[src/rtl/mole_scheduler.sv]
// rtl/mole_scheduler.sv - whack-a-mole game scheduler: spawns targets, times dwell/gap, scores hits and misses
//
// Ports:
//   clk        in   clock
//   rst_n      in   asynchronous active-low reset
//   start      in   pulse: start or restart a game (highest priority)
//   rand_seg   in   random segment source, sampled in SPAWN (7 maps to 0)
//   hit        in   pulse: correct segment struck
//   wrong      in   pulse: wrong segment struck
//   mole_seg   out  current target segment, 0..6
//   mole_valid out  high while a mole is displayed (SHOW)
//   spawn      out  one-cycle pulse when a new mole_seg is loaded
//   level      out  current level, 0..15
//   misses     out  misses this game
//   game_over  out  high in OVER
module mole_scheduler #(
  parameter logic [15:0] DWELL_INIT     = 16'd40000,
  parameter logic [15:0] DWELL_STEP     = 16'd4000,
  parameter logic [15:0] DWELL_MIN      = 16'd8000,
  parameter logic [15:0] GAP_CYCLES     = 16'd2000,
  parameter logic [3:0]  HITS_PER_LEVEL = 4'd5,
  parameter logic [1:0]  MAX_MISSES     = 2'd3
) (
  input  logic       clk,
  input  logic       rst_n,
  input  logic       start,
  input  logic [2:0] rand_seg,
  input  logic       hit,
  input  logic       wrong,
  output logic [2:0] mole_seg,
  output logic       mole_valid,
  output logic       spawn,
  output logic [3:0] level,
  output logic [1:0] misses,
  output logic       game_over
);

  typedef enum logic [2:0] {
    S_IDLE,
    S_SPAWN,
    S_SHOW,
    S_GAP,
    S_OVER
  } state_t;

  state_t      state;
  logic [3:0]  hit_cnt;
  logic [15:0] dwell;
  logic [15:0] timer;

  logic [2:0]  cand;
  logic [2:0]  seg_pick;
  logic [3:0]  hit_cnt_inc;
  logic [1:0]  misses_inc;
  logic [15:0] dwell_next;

  always_comb begin
    cand = (rand_seg == 3'd7) ? 3'd0 : rand_seg;
    seg_pick = cand;
    // Never show the same segment twice in a row: step to the next one, wrapping 6 -> 0.
    if (cand == mole_seg) begin
      seg_pick = (cand == 3'd6) ? 3'd0 : cand + 3'd1;
    end
    hit_cnt_inc = hit_cnt + 4'd1;
    misses_inc  = misses + 2'd1;
    // Shorten dwell by one step but never below the floor; the first term guards the subtraction.
    if ((dwell > DWELL_STEP) && ((dwell - DWELL_STEP) > DWELL_MIN)) begin
      dwell_next = dwell - DWELL_STEP;
    end else begin
      dwell_next = DWELL_MIN;
    end
  end

  always_ff @(posedge clk or negedge rst_n) begin
    if (!rst_n) begin
      state      <= S_IDLE;
      mole_seg   <= 3'd0;
      mole_valid <= 1'b0;
      spawn      <= 1'b0;
      level      <= 4'd0;
      misses     <= 2'd0;
      game_over  <= 1'b0;
      hit_cnt    <= 4'd0;
      dwell      <= DWELL_INIT;
      timer      <= 16'd0;
    end else begin
      spawn <= 1'b0;
      if (start) begin
        // Restart from any state; an in-flight mole is dropped without a miss.
        state      <= S_SPAWN;
        level      <= 4'd0;
        misses     <= 2'd0;
        hit_cnt    <= 4'd0;
        dwell      <= DWELL_INIT;
        mole_valid <= 1'b0;
        game_over  <= 1'b0;
        timer      <= 16'd0;
      end else begin
        case (state)
          S_IDLE: begin
          end
          S_SPAWN: begin
            mole_seg   <= seg_pick;
            spawn      <= 1'b1;
            mole_valid <= 1'b1;
            timer      <= dwell;
            state      <= S_SHOW;
          end
          S_SHOW: begin
            // A hit outranks a simultaneous wrong strike or timeout.
            if (hit) begin
              mole_valid <= 1'b0;
              timer      <= GAP_CYCLES;
              state      <= S_GAP;
              if (hit_cnt_inc == HITS_PER_LEVEL) begin
                hit_cnt <= 4'd0;
                if (level != 4'd15) begin
                  level <= level + 4'd1;
                end
                dwell <= dwell_next;
              end else begin
                hit_cnt <= hit_cnt_inc;
              end
            end else if (wrong || (timer <= 16'd1)) begin
              misses     <= misses_inc;
              mole_valid <= 1'b0;
              if (misses_inc == MAX_MISSES) begin
                game_over <= 1'b1;
                state     <= S_OVER;
              end else begin
                timer <= GAP_CYCLES;
                state <= S_GAP;
              end
            end else begin
              timer <= timer - 16'd1;
            end
          end
          S_GAP: begin
            if (timer <= 16'd1) begin
              state <= S_SPAWN;
            end else begin
              timer <= timer - 16'd1;
            end
          end
          S_OVER: begin
          end
          default: state <= S_IDLE;
        endcase
      end
    end
  end

endmodule

[config.mk]
export PLATFORM = ihp-sg13g2
export DESIGN_NAME = mole_scheduler
export DESIGN_NICKNAME = d
export VERILOG_FILES = /design/src/rtl/mole_scheduler.sv
export SDC_FILE = /design/constraint.sdc
export NUM_CORES = 1
export LEC_CHECK = 0
export ABC_CLOCK_PERIOD_IN_PS = 2300
export BUFFER_PORTS_ARGS = -buffer_cell sg13g2_buf_2
export CAP_MARGIN = 20
export CORE_MARGIN = 20
export CORE_UTILIZATION = 55
export CTS_CLUSTER_SIZE = 4
export DETAILED_ROUTE_END_ITERATION = 10
export PLACE_DENSITY = 0.76
export SYNTH_ARGS = -nofsm -noshare
export SYNTH_HDL_FRONTEND = slang
export SYNTH_SLANG_ARGS = --single-unit
[constraint.sdc]
create_clock -name clk -period 2.3 [get_ports clk]
set_clock_uncertainty 0.2 [all_clocks]
set_input_delay 0 -clock clk [delete_from_list [all_inputs] [get_ports clk]]
set_output_delay 0 -clock clk [all_outputs]
set_load 0.02 [all_outputs]
; ---- Word-level counts from Yosys, hierarchy flattened
; Cells that the tools add are included.
[word_totals]
reg_bits = 51
out_inout_bits = 12
elab_cells = 101
[op_classes]
addsub = 6
magnitude_cmp = 3
eq_ne = 16
n_mux = 44
bitwise_logic = 1
n_reduce_logical = 21
[op_table]
columns = operator, count
row1 = 16-bit 2-to-1 mux, 10
row2 = 16-bit case mux with 3 select lines, 1
row3 = 4-bit 2-to-1 mux, 9
row4 = 3-bit 2-to-1 mux, 8
row5 = 16-bit by 12-bit > comparator with 1-bit output (second input constant), 1
row6 = 16-bit by 13-bit > comparator with 1-bit output (second input constant), 1
row7 = 16-bit by 1-bit <= comparator with 1-bit output (second input constant), 1
row8 = 16-bit by 1-bit subtractor with 16-bit output (second input constant), 1
row9 = 16-bit by 12-bit subtractor with 16-bit output (second input constant), 1
row10 = 3-bit case mux with 4 select lines, 1
row11 = 3-bit AND reduction, 4
row12 = 2-bit nonzero test, 6
row13 = 1-bit 2-to-1 mux, 10
row14 = 3-bit equality test (second input constant), 3
row15 = 4-bit by 1-bit adder with 4-bit output (second input constant), 2
row16 = 2-bit 2-to-1 mux, 4
row17 = 4-bit != test (second input constant), 2
row18 = 4-bit AND reduction, 2
row19 = 3-bit by 2-bit equality test with 1-bit output (second input constant), 2
row20 = 3-bit != test (second input constant), 2
row21 = 2-bit AND reduction, 3
row22 = 5-bit != test (second input constant), 1
row23 = 4-bit by 3-bit equality test with 1-bit output (second input constant), 1
row24 = 4-bit nonzero test, 1
row25 = 14 further kinds, 14

; ---- Longest topological paths before layout
; Gate-level depths: netlist of run 1.
[logic_depth]
word_depth = 8
mapped_depth = 9
ltp_nobuf = 6

; ---- Worst setup path after synthesis of run 1
; Ideal clock, no wire load.
[synth_path]
path_kind = register to register
start = reg timer[4]
end = reg timer[14]
setup_ps = 128
arrival_ps = 1098
required_ps = 1972
path_slack_ps = 874
path_stages_with_launch = 9
n_path_buf = 2
synth_period_minus_slack_ps = 1426
cell_sequence = dfrbpq_1 -> nor4_2 -> nand4_1 -> nand3_1 -> and2_1 -> buf_8 -> buf_8 -> a22oi_1 -> o21ai_1
[synth_between]
elab_chain_len = 6
word_cells_on_any_way = 11
[synth_rtl]
columns = element, line
row1 = "start, declared", 49  ; logic [15:0] timer;
row2 = "start signal, assigned", 106  ; timer <= dwell;
row3 = "start signal, assigned", 135  ; timer <= timer - 16'd1;
row4 = "start signal, assigned", 142  ; timer <= timer - 16'd1;
row5 = 16-bit by 1-bit <= comparator with 1-bit output, "124, 139"
row6 = 1-bit logical OR, 124  ; end else if (wrong || (timer <= 16'd1)) begin
row7 = 16-bit 2-to-1 mux, 124
row8 = 16-bit 2-to-1 mux, 111  ; if (hit) begin
row9 = 16-bit case mux with 3 select lines, 99  ; case (state)
row10 = 16-bit 2-to-1 mux, 88  ; if (start) begin
; Parallel ways exist; a longest one is shown, timed or not. The select of a mux whose other input is x is not followed.
; A chain may end at the register's enable or synchronous reset.

; ---- Worst setup path after layout of run 1
[layout_path]
start = reg mole_seg[2]
end = reg mole_seg[0]
[layout_between]
elab_chain_len = 2
[layout_rtl]
columns = element, line
row1 = "start, declared", 30  ; output logic [2:0] mole_seg,
row2 = "start signal, assigned", 103  ; mole_seg <= seg_pick;
row3 = 3-bit equality test, 61  ; if (cand == mole_seg) begin
row4 = 3-bit 2-to-1 mux, 61
; No other way between the ends.

==> out/summary.txt, run 1 <==
clock share of power - 15.3%
Inserted Diodes - 0
multiplexer area fraction after synthesis - 1.48%
GRT Metal3 Usage - 11.3%
Worst R2R Start - mole_seg[2]
first-pass GRT wire length - 14900 microns
CP Capture Point - mole_seg[0]
Post-synth top flop - dfrbpq_1
final setup TNS - 0 ps
die height - 134 microns
Crit path arrival time - 1840 ps
RSZ-0062 raised after global routing - false
Net Sw Frac - 24.1%
die width - 134 microns
R2R Setup Slk - 370 ps
final hold vios - 0
cells after synthesis - 322
class of the worst hold path - reg2reg
DP Area - 5130 sq um
simple-gate share of the synthesized area - 26.7%
Post-DRT Antenna Nets - 0
Iter 0 DRT Violations - 142
final WL - 8850 microns
# IOs - 20
grt total ovfl - 0
Final Max Slew Viols - 0
std cell rows - 24
Worst-Skew Late Latency - 240 ps
postcts setup bufs - 0
TritonCTS clock tree - built
CP Max Fanout - 5
Syn Nets - 330
largest net degree at the start of global routing - 9
via count - 2549
largest family of logic cells by synthesized area - simple AND/OR/NAND/NOR gates
status - finished clean
post-layout util - 63.7%
Synth top area share - 46.0%
Sequential Power Share - 65.2%
# DRC - 0
# Taps - 0
Starting Density - 57.4%
GRT Total Usage - 7.28%
Port-buffer cells - 19
drt first pass iters - 4
P per Cell Area - 385 nW/um^2
Worst Setup End Kind - flip-flop
Logic pwr share - 19.5%
P&R area growth vs syn - 10.9%
CTS HTree Levels - 3
busiest grt layer - Metal2
pre-CTS setup slack - 603 ps
Avg WL per Cell - 23.5 microns
Worst-path clk slew - 50 ps
Clock Path Buffers - 2
min cycle time layout - 1930 ps
number of fillers in the final layout - 437
initial antenna violation count - 0
Setup Crit Path Kind - reg2reg
startpoint types - flip-flop
synth unique cells - 32
total internal power - 0.00159 W
register area share after synthesis - 46.0%
final critical-path setup slack - 370 ps
most frequent cells after synthesis - dfrbpq_1 (46), o21ai_1 (37), nor2_1 (35)
core area - 8530 sq um
most frequent cell after synthesis - dfrbpq_1
NetSw - 0.000504 W
Final Cell Area - 5430 sq um
average size of a mapped cell - 15.2 sq um
gpl congestion - 0.488
WP data required - 2210 ps
grt Metal2 use - 18.6%
compound-cell area share of the yosys netlist - 18.6%
final setup violation count - 0
vias in the first global route - 2591
Metal4 track demand over resource - 0.239%
Slew @ Worst Pin - 346 ps
CTS Sinks - 46
cts bufs inserted - 9
Max Cap Viol - 0
share of cells above drive strength 1 - 9.84%
Root Driver - buf_4
crit path from - mole_seg[2]
Leakage - 220 nW
Die ar. - 18100 sq um
post-DR vias/cell - 6.78
ranking of synthesized cells by area - dfrbpq_1 (46%), o21ai_1 (6.8%), nor2_1 (5.2%)
Yosys warning total - 1
DP HPWL - 6640 microns
Synth Register Bits - 46
max-fanout violation count - 0
FF-to-FF End - mole_seg[0]
Worst Reg-to-Reg Cells - 8
XOR/XNOR share of the synthesized area - 2.67%
Max-slew headroom - 86.2%
synthesized area - 4900 sq um
worst hold margin - 97.7 ps
CTS resizes - 0
nets - 384
Hold Path Origin - game_over
Final Cycle Share - 83.9%
post-synth top area cell - dfrbpq_1
f_max - 518 MHz
VDD IR-drop max - 3.14 mV
==> final cells by class <==
class | count | area, sq um | area share [%]
Multi-Input combinational cell | 247 | 2420 | 44.5
Sequential cell | 46 | 2250 | 41.5
Timing Repair Buffer | 55 | 524 | 9.65
Clock buffer | 9 | 131 | 2.40
Inverter | 17 | 94.3 | 1.74
Clock inverter | 2 | 10.9 | 0.200
==> power by group through the flow <==
stage	Combinational, W	Sequential, W	Clock, W
6_report	0.000408	0.00137	0.000321
5_1_grt	0.000454	0.00138	0.000357
4_1_cts	0.000405	0.00136	0.000330
3_5_place_dp	0.000387	0.00138	0
3_3_place_gp	0.000379	0.00137	0
2_1_floorplan	0.000276	0.00136	0
==> registers in the layout (all words and copies together), names as in the netlist, 2 cells and up <==
signal,flops
dwell,11
hit_cnt,4
level,4
misses,2
mole_seg,3
state,3
timer,16
==> placed cells by master, fill, tap and decap left out, types with 4 or more instances in the layout <==
cell,n
nor2_1,35
a21oi_1,28
nand2b_1,13
nor4_2,4
nand4_1,10
nor4_1,6
a221oi_1,4
nand2_1,18
xor2_1,5
nor2b_1,9
o21ai_1,37
buf_2,19
or2_1,5
mux2_1,4
buf_4,9
and2_1,5
nor3_1,15
a21o_1,9
dlygate4sd3_1,10
buf_1,26
inv_1,18
a22oi_1,11
nand3_1,17
dfrbpq_1,46
xnor2_1,4
==> worst min path at each step <==
stage | endpoint | slack [ps] | cells after the start
after floorplan | dwell[10] | -100 | 0
after global placement | hit_cnt[0] | -20 | 2
after detailed placement | hit_cnt[0] | -20 | 2
after CTS | hit_cnt[0] | 100 | 3
after global routing | hit_cnt[0] | 100 | 3
final | game_over | 100 | 2
==> kinds of logic (layout without fill, tap and decap cells) <==
family,after synthesis,after routing
AO/OA/AOI/OAI,91,91
XOR/XNOR,9,9
buffers and inverters,29,83
flip-flops,46,46
multiplexers,4,4
AND/OR/NAND/NOR,143,143
==> repair_timing <==
item	4_1_cts	5_1_grt
endpoints found under the hold margin	29	0
endpoints found under the setup margin	0	0
hold buffers	10	0
==> critical path: stages, from the launching register on <==
cell           delay (ps)
dfrbpq_1              220
buf_1                 150
mux2_1                190
a22oi_1                90
o21ai_1                80
dlygate4sd3_1         390
o21ai_1                70
dlygate4sd3_1         380
o21ai_1                50
==> metal layers <==
layer,share of wire (%),wire length (microns),vias up
Metal5,0.24,21,-
Metal4,3.6,321,4
Metal1,-,-,1289
Metal2,52,4600,1174
Metal3,44,3910,82
==> metrics by stage <==
step	total power, W	std cells
final	0.00209	376
after global routing	0.00219	376
after CTS	0.00210	376
after detailed placement	0.00177	355
after global placement	0.00175	355
after floorplan	0.00164	322
(Power assumes the default switching activity.)
==> run 2: changes to the inputs <==
--- a/config.mk
+++ b/config.mk
@@ -5,7 +5,7 @@
 export SDC_FILE = /design/constraint.sdc
 export NUM_CORES = 1
 export LEC_CHECK = 0
-export ABC_CLOCK_PERIOD_IN_PS = 2300
+export ABC_CLOCK_PERIOD_IN_PS = 1900
 export BUFFER_PORTS_ARGS = -buffer_cell sg13g2_buf_2
 export CAP_MARGIN = 20
 export CORE_MARGIN = 20
==> constraint.sdc (replaced) <==
create_clock -name clk -period 1.9 [get_ports clk]
set_clock_uncertainty 0.2 [all_clocks]
set_input_delay 0 -clock clk [delete_from_list [all_inputs] [get_ports clk]]
set_output_delay 0 -clock clk [all_outputs]
set_load 0.02 [all_outputs]
==> out/summary.txt, run 2 (synthesis gave the netlist of run 1 again) <==
status - finished clean
commonest non-fill, non-tap cell in the layout - dfrbpq_1
Leakage - 213 nW
Register Area - 2250 sq um
post-DR vias/cell - 6.55
Final Max Slew Viols - 0
min cycle time layout - 1720 ps
R2R Setup Slk - 180 ps
commonest non-fill, non-tap cells in the layout - dfrbpq_1 (46), o21ai_1 (37), nor2_1 (35)
startpoint types - flip-flop
WP data required - 1820 ps
# DRC - 0
Net Sw Frac - 23.7%
Worst-path clk slew - 50 ps
P per Cell Area - 463 nW/um^2
# IOs - 20
Clock Path Buffers - 2
CTS HTree Levels - 3
biggest regs - timer x16, dwell x11
Logic pwr share - 19.4%
Iter 0 DRT Violations - 138
Worst R2R Start - timer[10]
Worst-Skew Late Latency - 230 ps
gpl congestion - 0.486
core area - 8530 sq um
die height - 134 microns
Die ar. - 18100 sq um
drt first pass iters - 4
Crit path arrival time - 1630 ps
postcts setup bufs - 0
Most flops, register - timer
WHS Endpoint - game_over
Worst Hold Depth - 2
std cell rows - 24
Post-DRT Antenna Nets - 0
first-pass GRT wire length - 14300 microns
Hold Path Origin - game_over
f_max - 583 MHz
via count - 2477
RSZ-0062 raised after global routing - false
vias in the first global route - 2460
DP HPWL - 6470 microns
max-fanout violation count - 0
wire length on Metal2 - 4360 microns
Avg WL per Cell - 22.8 microns
nets - 386
Largest register FFs - 16
Starting Density - 57.4%
Worst Reg-to-Reg Cells - 6
clock share of power - 15.2%
Max Cap Viol - 0
final setup TNS - 0 ps
Metal4 WL - 470 microns
final hold vios - 0
GRT Total Usage - 7.02%
Final Cycle Share - 90.3%
# Taps - 0
Port-buffer cells - 19
Sequential Power Share - 65.4%
TritonCTS clock tree - built
Setup Crit Path Kind - reg2reg
Max-slew headroom - 87.0%
largest net degree at the start of global routing - 9
cts bufs inserted - 9
die width - 134 microns
class of the worst hold path - reg2reg
final WL - 8620 microns
FF-to-FF End - mole_valid
final setup violation count - 0
area occupied by multi-input gates - 2420 sq um
worst hold margin - 90.4 ps
P&R area growth vs syn - 11.0%
share of cells above drive strength 1 - 9.79%
NetSw - 0.000596 W
total internal power - 0.00192 W
Inserted Diodes - 0
Root Driver - buf_4
initial antenna violation count - 0
routed wl Metal3 - 3790 microns
number of fillers in the final layout - 478
VDD IR-drop max - 3.49 mV
CTS Sinks - 46
grt total ovfl - 0
Slew @ Worst Pin - 327 ps
Worst Setup End Kind - flip-flop
CP Max Fanout - 7
run 2: changes by cell type in the layout (fill, tap and decap cells not counted):
cell and change:
buf_1 +3, dlygate4sd3_1 -1
run 2: layer usage:
layer,vias to the layer above,share of wire [%],global-route usage (%)
Metal1,1297,-,-
Metal2,1103,51,18.1
Metal3,77,44,10.8
Metal4,0,5.5,0.106
Metal5,-,0,0
run 2: per-stage QoR:
| step | std cells | total power [W] | worst slack (ps) | util (%) | area, sq um |
|---|---|---|---|---|---|
| CTS | 378 | 0.00253 | 193 | 63.7 | 5440 |
| finish | 378 | 0.00252 | 185 | 63.7 | 5440 |
| detailed placement | 358 | 0.00213 | 203 | 60.4 | 5150 |
| floorplan | 322 | 0.00198 | 474 | - | 4900 |
| global placement | 358 | 0.00212 | 245 | 60.4 | 5150 |
| global route | 378 | 0.00265 | 63.2 | 63.7 | 5440 |
run 2: how the worst max path moves through the flow:
stage	slack, ps	to	start	cells after the start
2_1_floorplan	470	timer[14]	timer[4]	8
3_3_place_gp	250	timer[14]	timer[4]	7
3_5_place_dp	200	timer[11]	timer[10]	7
4_1_cts	190	mole_valid	timer[10]	6
5_1_grt	60	timer[14]	timer[4]	7
6_report	180	mole_valid	timer[10]	6
run 2: layout make-up:
cell class | instances | share of cell area (%)
multi-input cells | 247 | 44.5
inverters | 17 | 1.73
clock buffers | 9 | 2.40
flip-flops and latches | 46 | 41.4
repair buffers | 57 | 9.74
clock inverters | 2 | 0.200
run 2: worst max-delay path, stage by stage (launching register included):
cell           delay [ps]
dfrbpq_1              240
nor4_2                190
nand4_1               310
a21o_1                170
a21oi_1                80
nor2_1                 50
dlygate4sd3_1         370
run 2: repair_timing:
| item | in CTS | in global routing |
|---|---|---|
| gates resized for setup | 0 | 0 |
| hold endpoints to repair | 33 | 0 |
| hold buffers | 9 | 0 |
run 2: power by group through the flow:
| stage | Combinational (W) | Sequential [W] | Clock (W) |
|---|---|---|---|
| 2_1_floorplan | 0.000334 | 0.00165 | 0 |
| 4_1_cts | 0.000487 | 0.00164 | 0.000400 |
| 5_1_grt | 0.000550 | 0.00166 | 0.000436 |
| 6_report | 0.000488 | 0.00165 | 0.000384 |
| 3_3_place_gp | 0.000460 | 0.00166 | 0 |
| 3_5_place_dp | 0.000472 | 0.00166 | 0 |
==> run 3: changes to the inputs <==
--- a/config.mk
+++ b/config.mk
@@ -5,7 +5,7 @@
 export SDC_FILE = /design/constraint.sdc
 export NUM_CORES = 1
 export LEC_CHECK = 0
-export ABC_CLOCK_PERIOD_IN_PS = 1900
+export ABC_CLOCK_PERIOD_IN_PS = 1700
 export BUFFER_PORTS_ARGS = -buffer_cell sg13g2_buf_2
 export CAP_MARGIN = 20
 export CORE_MARGIN = 20
==> constraint.sdc (replaced) <==
create_clock -name clk -period 1.7 [get_ports clk]
set_clock_uncertainty 0.2 [all_clocks]
set_input_delay 0 -clock clk [delete_from_list [all_inputs] [get_ports clk]]
set_output_delay 0 -clock clk [all_outputs]
set_load 0.02 [all_outputs]
==> out/summary.txt, run 3 (synthesis gave the netlist of run 1 again) <==
status - finished clean
nets - 391
std cell rows - 24
startpoint types - flip-flop
VDD IR-drop max - 4.43 mV
WP data required - 1600 ps
final setup violation count - 0
Bufs and invs on worst path - 1
Max-slew headroom - 89.2%
die height - 134 microns
DP Area - 5170 sq um
GRT Total Usage - 7.20%
P&R area growth vs syn - 11.8%
Most flops, register - timer
Die ar. - 18100 sq um
biggest regs - timer x16, dwell x11
Port-buffer cells - 19
Metal4 WL - 431 microns
# Taps - 0
final WL - 8990 microns
critical path's largest stage delay - 270 ps
commonest non-fill, non-tap cells in the layout - dfrbpq_1 (46), o21ai_1 (37), nor2_1 (35)
vias in the first global route - 2456
final setup TNS - 0 ps
Inserted Diodes - 0
Post-DRT Antenna Nets - 0
DP HPWL - 6670 microns
Clock Path Buffers - 2
routed wl Metal3 - 3880 microns
Slew @ Worst Pin - 271 ps
cts bufs inserted - 9
R2R Setup Slk - 110 ps
post-DR vias/cell - 6.61
core area - 8530 sq um
Crit path arrival time - 1490 ps
share of cells above drive strength 1 - 10.4%
grt total ovfl - 0
drt first pass iters - 4
Slowest cell on crit path - nor4_2
delay-heaviest family, CP - simple AND/OR/NAND/NOR gates
min cycle time layout - 1590 ps
Max Cap Viol - 0
Iter 0 DRT Violations - 144
initial antenna violation count - 0
CTS Sinks - 46
P per Cell Area - 518 nW/um^2
Final Max Slew Viols - 0
wire length on Metal2 - 4680 microns
Worst-Skew Late Latency - 230 ps
Crit path top cell by count - nand3_1
worst hold margin - 94.7 ps
highest routed layer - Metal4
Starting Density - 57.4%
max-fanout violation count - 0
Avg WL per Cell - 23.5 microns
Setup Crit Path Kind - reg2reg
# IOs - 20
Largest register FFs - 16
CTS resizes - 0
die width - 134 microns
crit-path cells - nor4_2, nand3_1, buf_4, nor3_1, nand3_1, mux2_1, o21ai_1
commonest non-fill, non-tap cell in the layout - dfrbpq_1
Leakage - 220 nW
# DRC - 0
CTS HTree Levels - 3
Final Cell Area - 5480 sq um
Worst-path clk slew - 50 ps
f_max - 628 MHz
class of the worst hold path - reg2reg
first-pass GRT wire length - 14600 microns
CP Max Fanout - 7
TritonCTS clock tree - built
Final Cycle Share - 93.7%
gpl congestion - 0.484
Worst Setup End Kind - flip-flop
post-layout util - 64.2%
Overall Power - 0.00284 W
via count - 2531
Root Driver - buf_4
final hold vios - 0
RSZ-0062 raised after global routing - false
largest net degree at the start of global routing - 9
## run 3: area by class of cell
class | count | area (sq um)
clock inverter | 2 | 10.9
clock buffer | 9 | 131
sequential | 46 | 2250
inverter | 17 | 94.3
fill | 435 | 3060
timing repair buffer | 62 | 568
multi-input combinational | 247 | 2420
## run 3: path summary, 6_finish.rpt
check                           startpoint   endpoint  cells after the start
worst min-delay path             game_over  game_over                      2
worst max register to register    timer[0]  timer[15]                      7
worst max-delay path              timer[0]  timer[15]                      7
min in group asynchronous            rst_n   timer[3]                      2
max in group asynchronous            rst_n   dwell[6]                      4
worst min register to register   game_over  game_over                      2
## run 3: routing by layer
metal / track usage [%] / vias up
Metal1: - / 1302
Metal2: 19.2 / 1163
Metal3: 10.6 / 66
Metal4: 0.159 / 0
Metal5: 0 / -
## run 3: what timing repair did
item	CTS	global route
setup endpoints to repair	0	18
hold buffers	8	0
setup buffers	0	3
endpoints found under the hold margin	41	0
## run 3: through the flow
step                std cells  worst slack (ps)
floorplan                 322               274
global placement          361               108
detailed placement        361              68.2
CTS                       380              47.6
global route              383              33.5
finish                    383               107
## run 3: worst register-to-register path, stage delays in order (launching register included)
cell,delay [ps]
dfrbpq_1,240
nor4_2,270
nand3_1,150
buf_4,120
nor3_1,150
nand3_1,120
mux2_1,130
o21ai_1,90
## run 3: power breakdown
part | switching (W) | internal (W) | total [W]
registers | 0.000137 | 0.00171 | 0.00184
clock network | 0.000234 | 0.000198 | 0.000432
logic | 0.000312 | 0.000250 | 0.000562
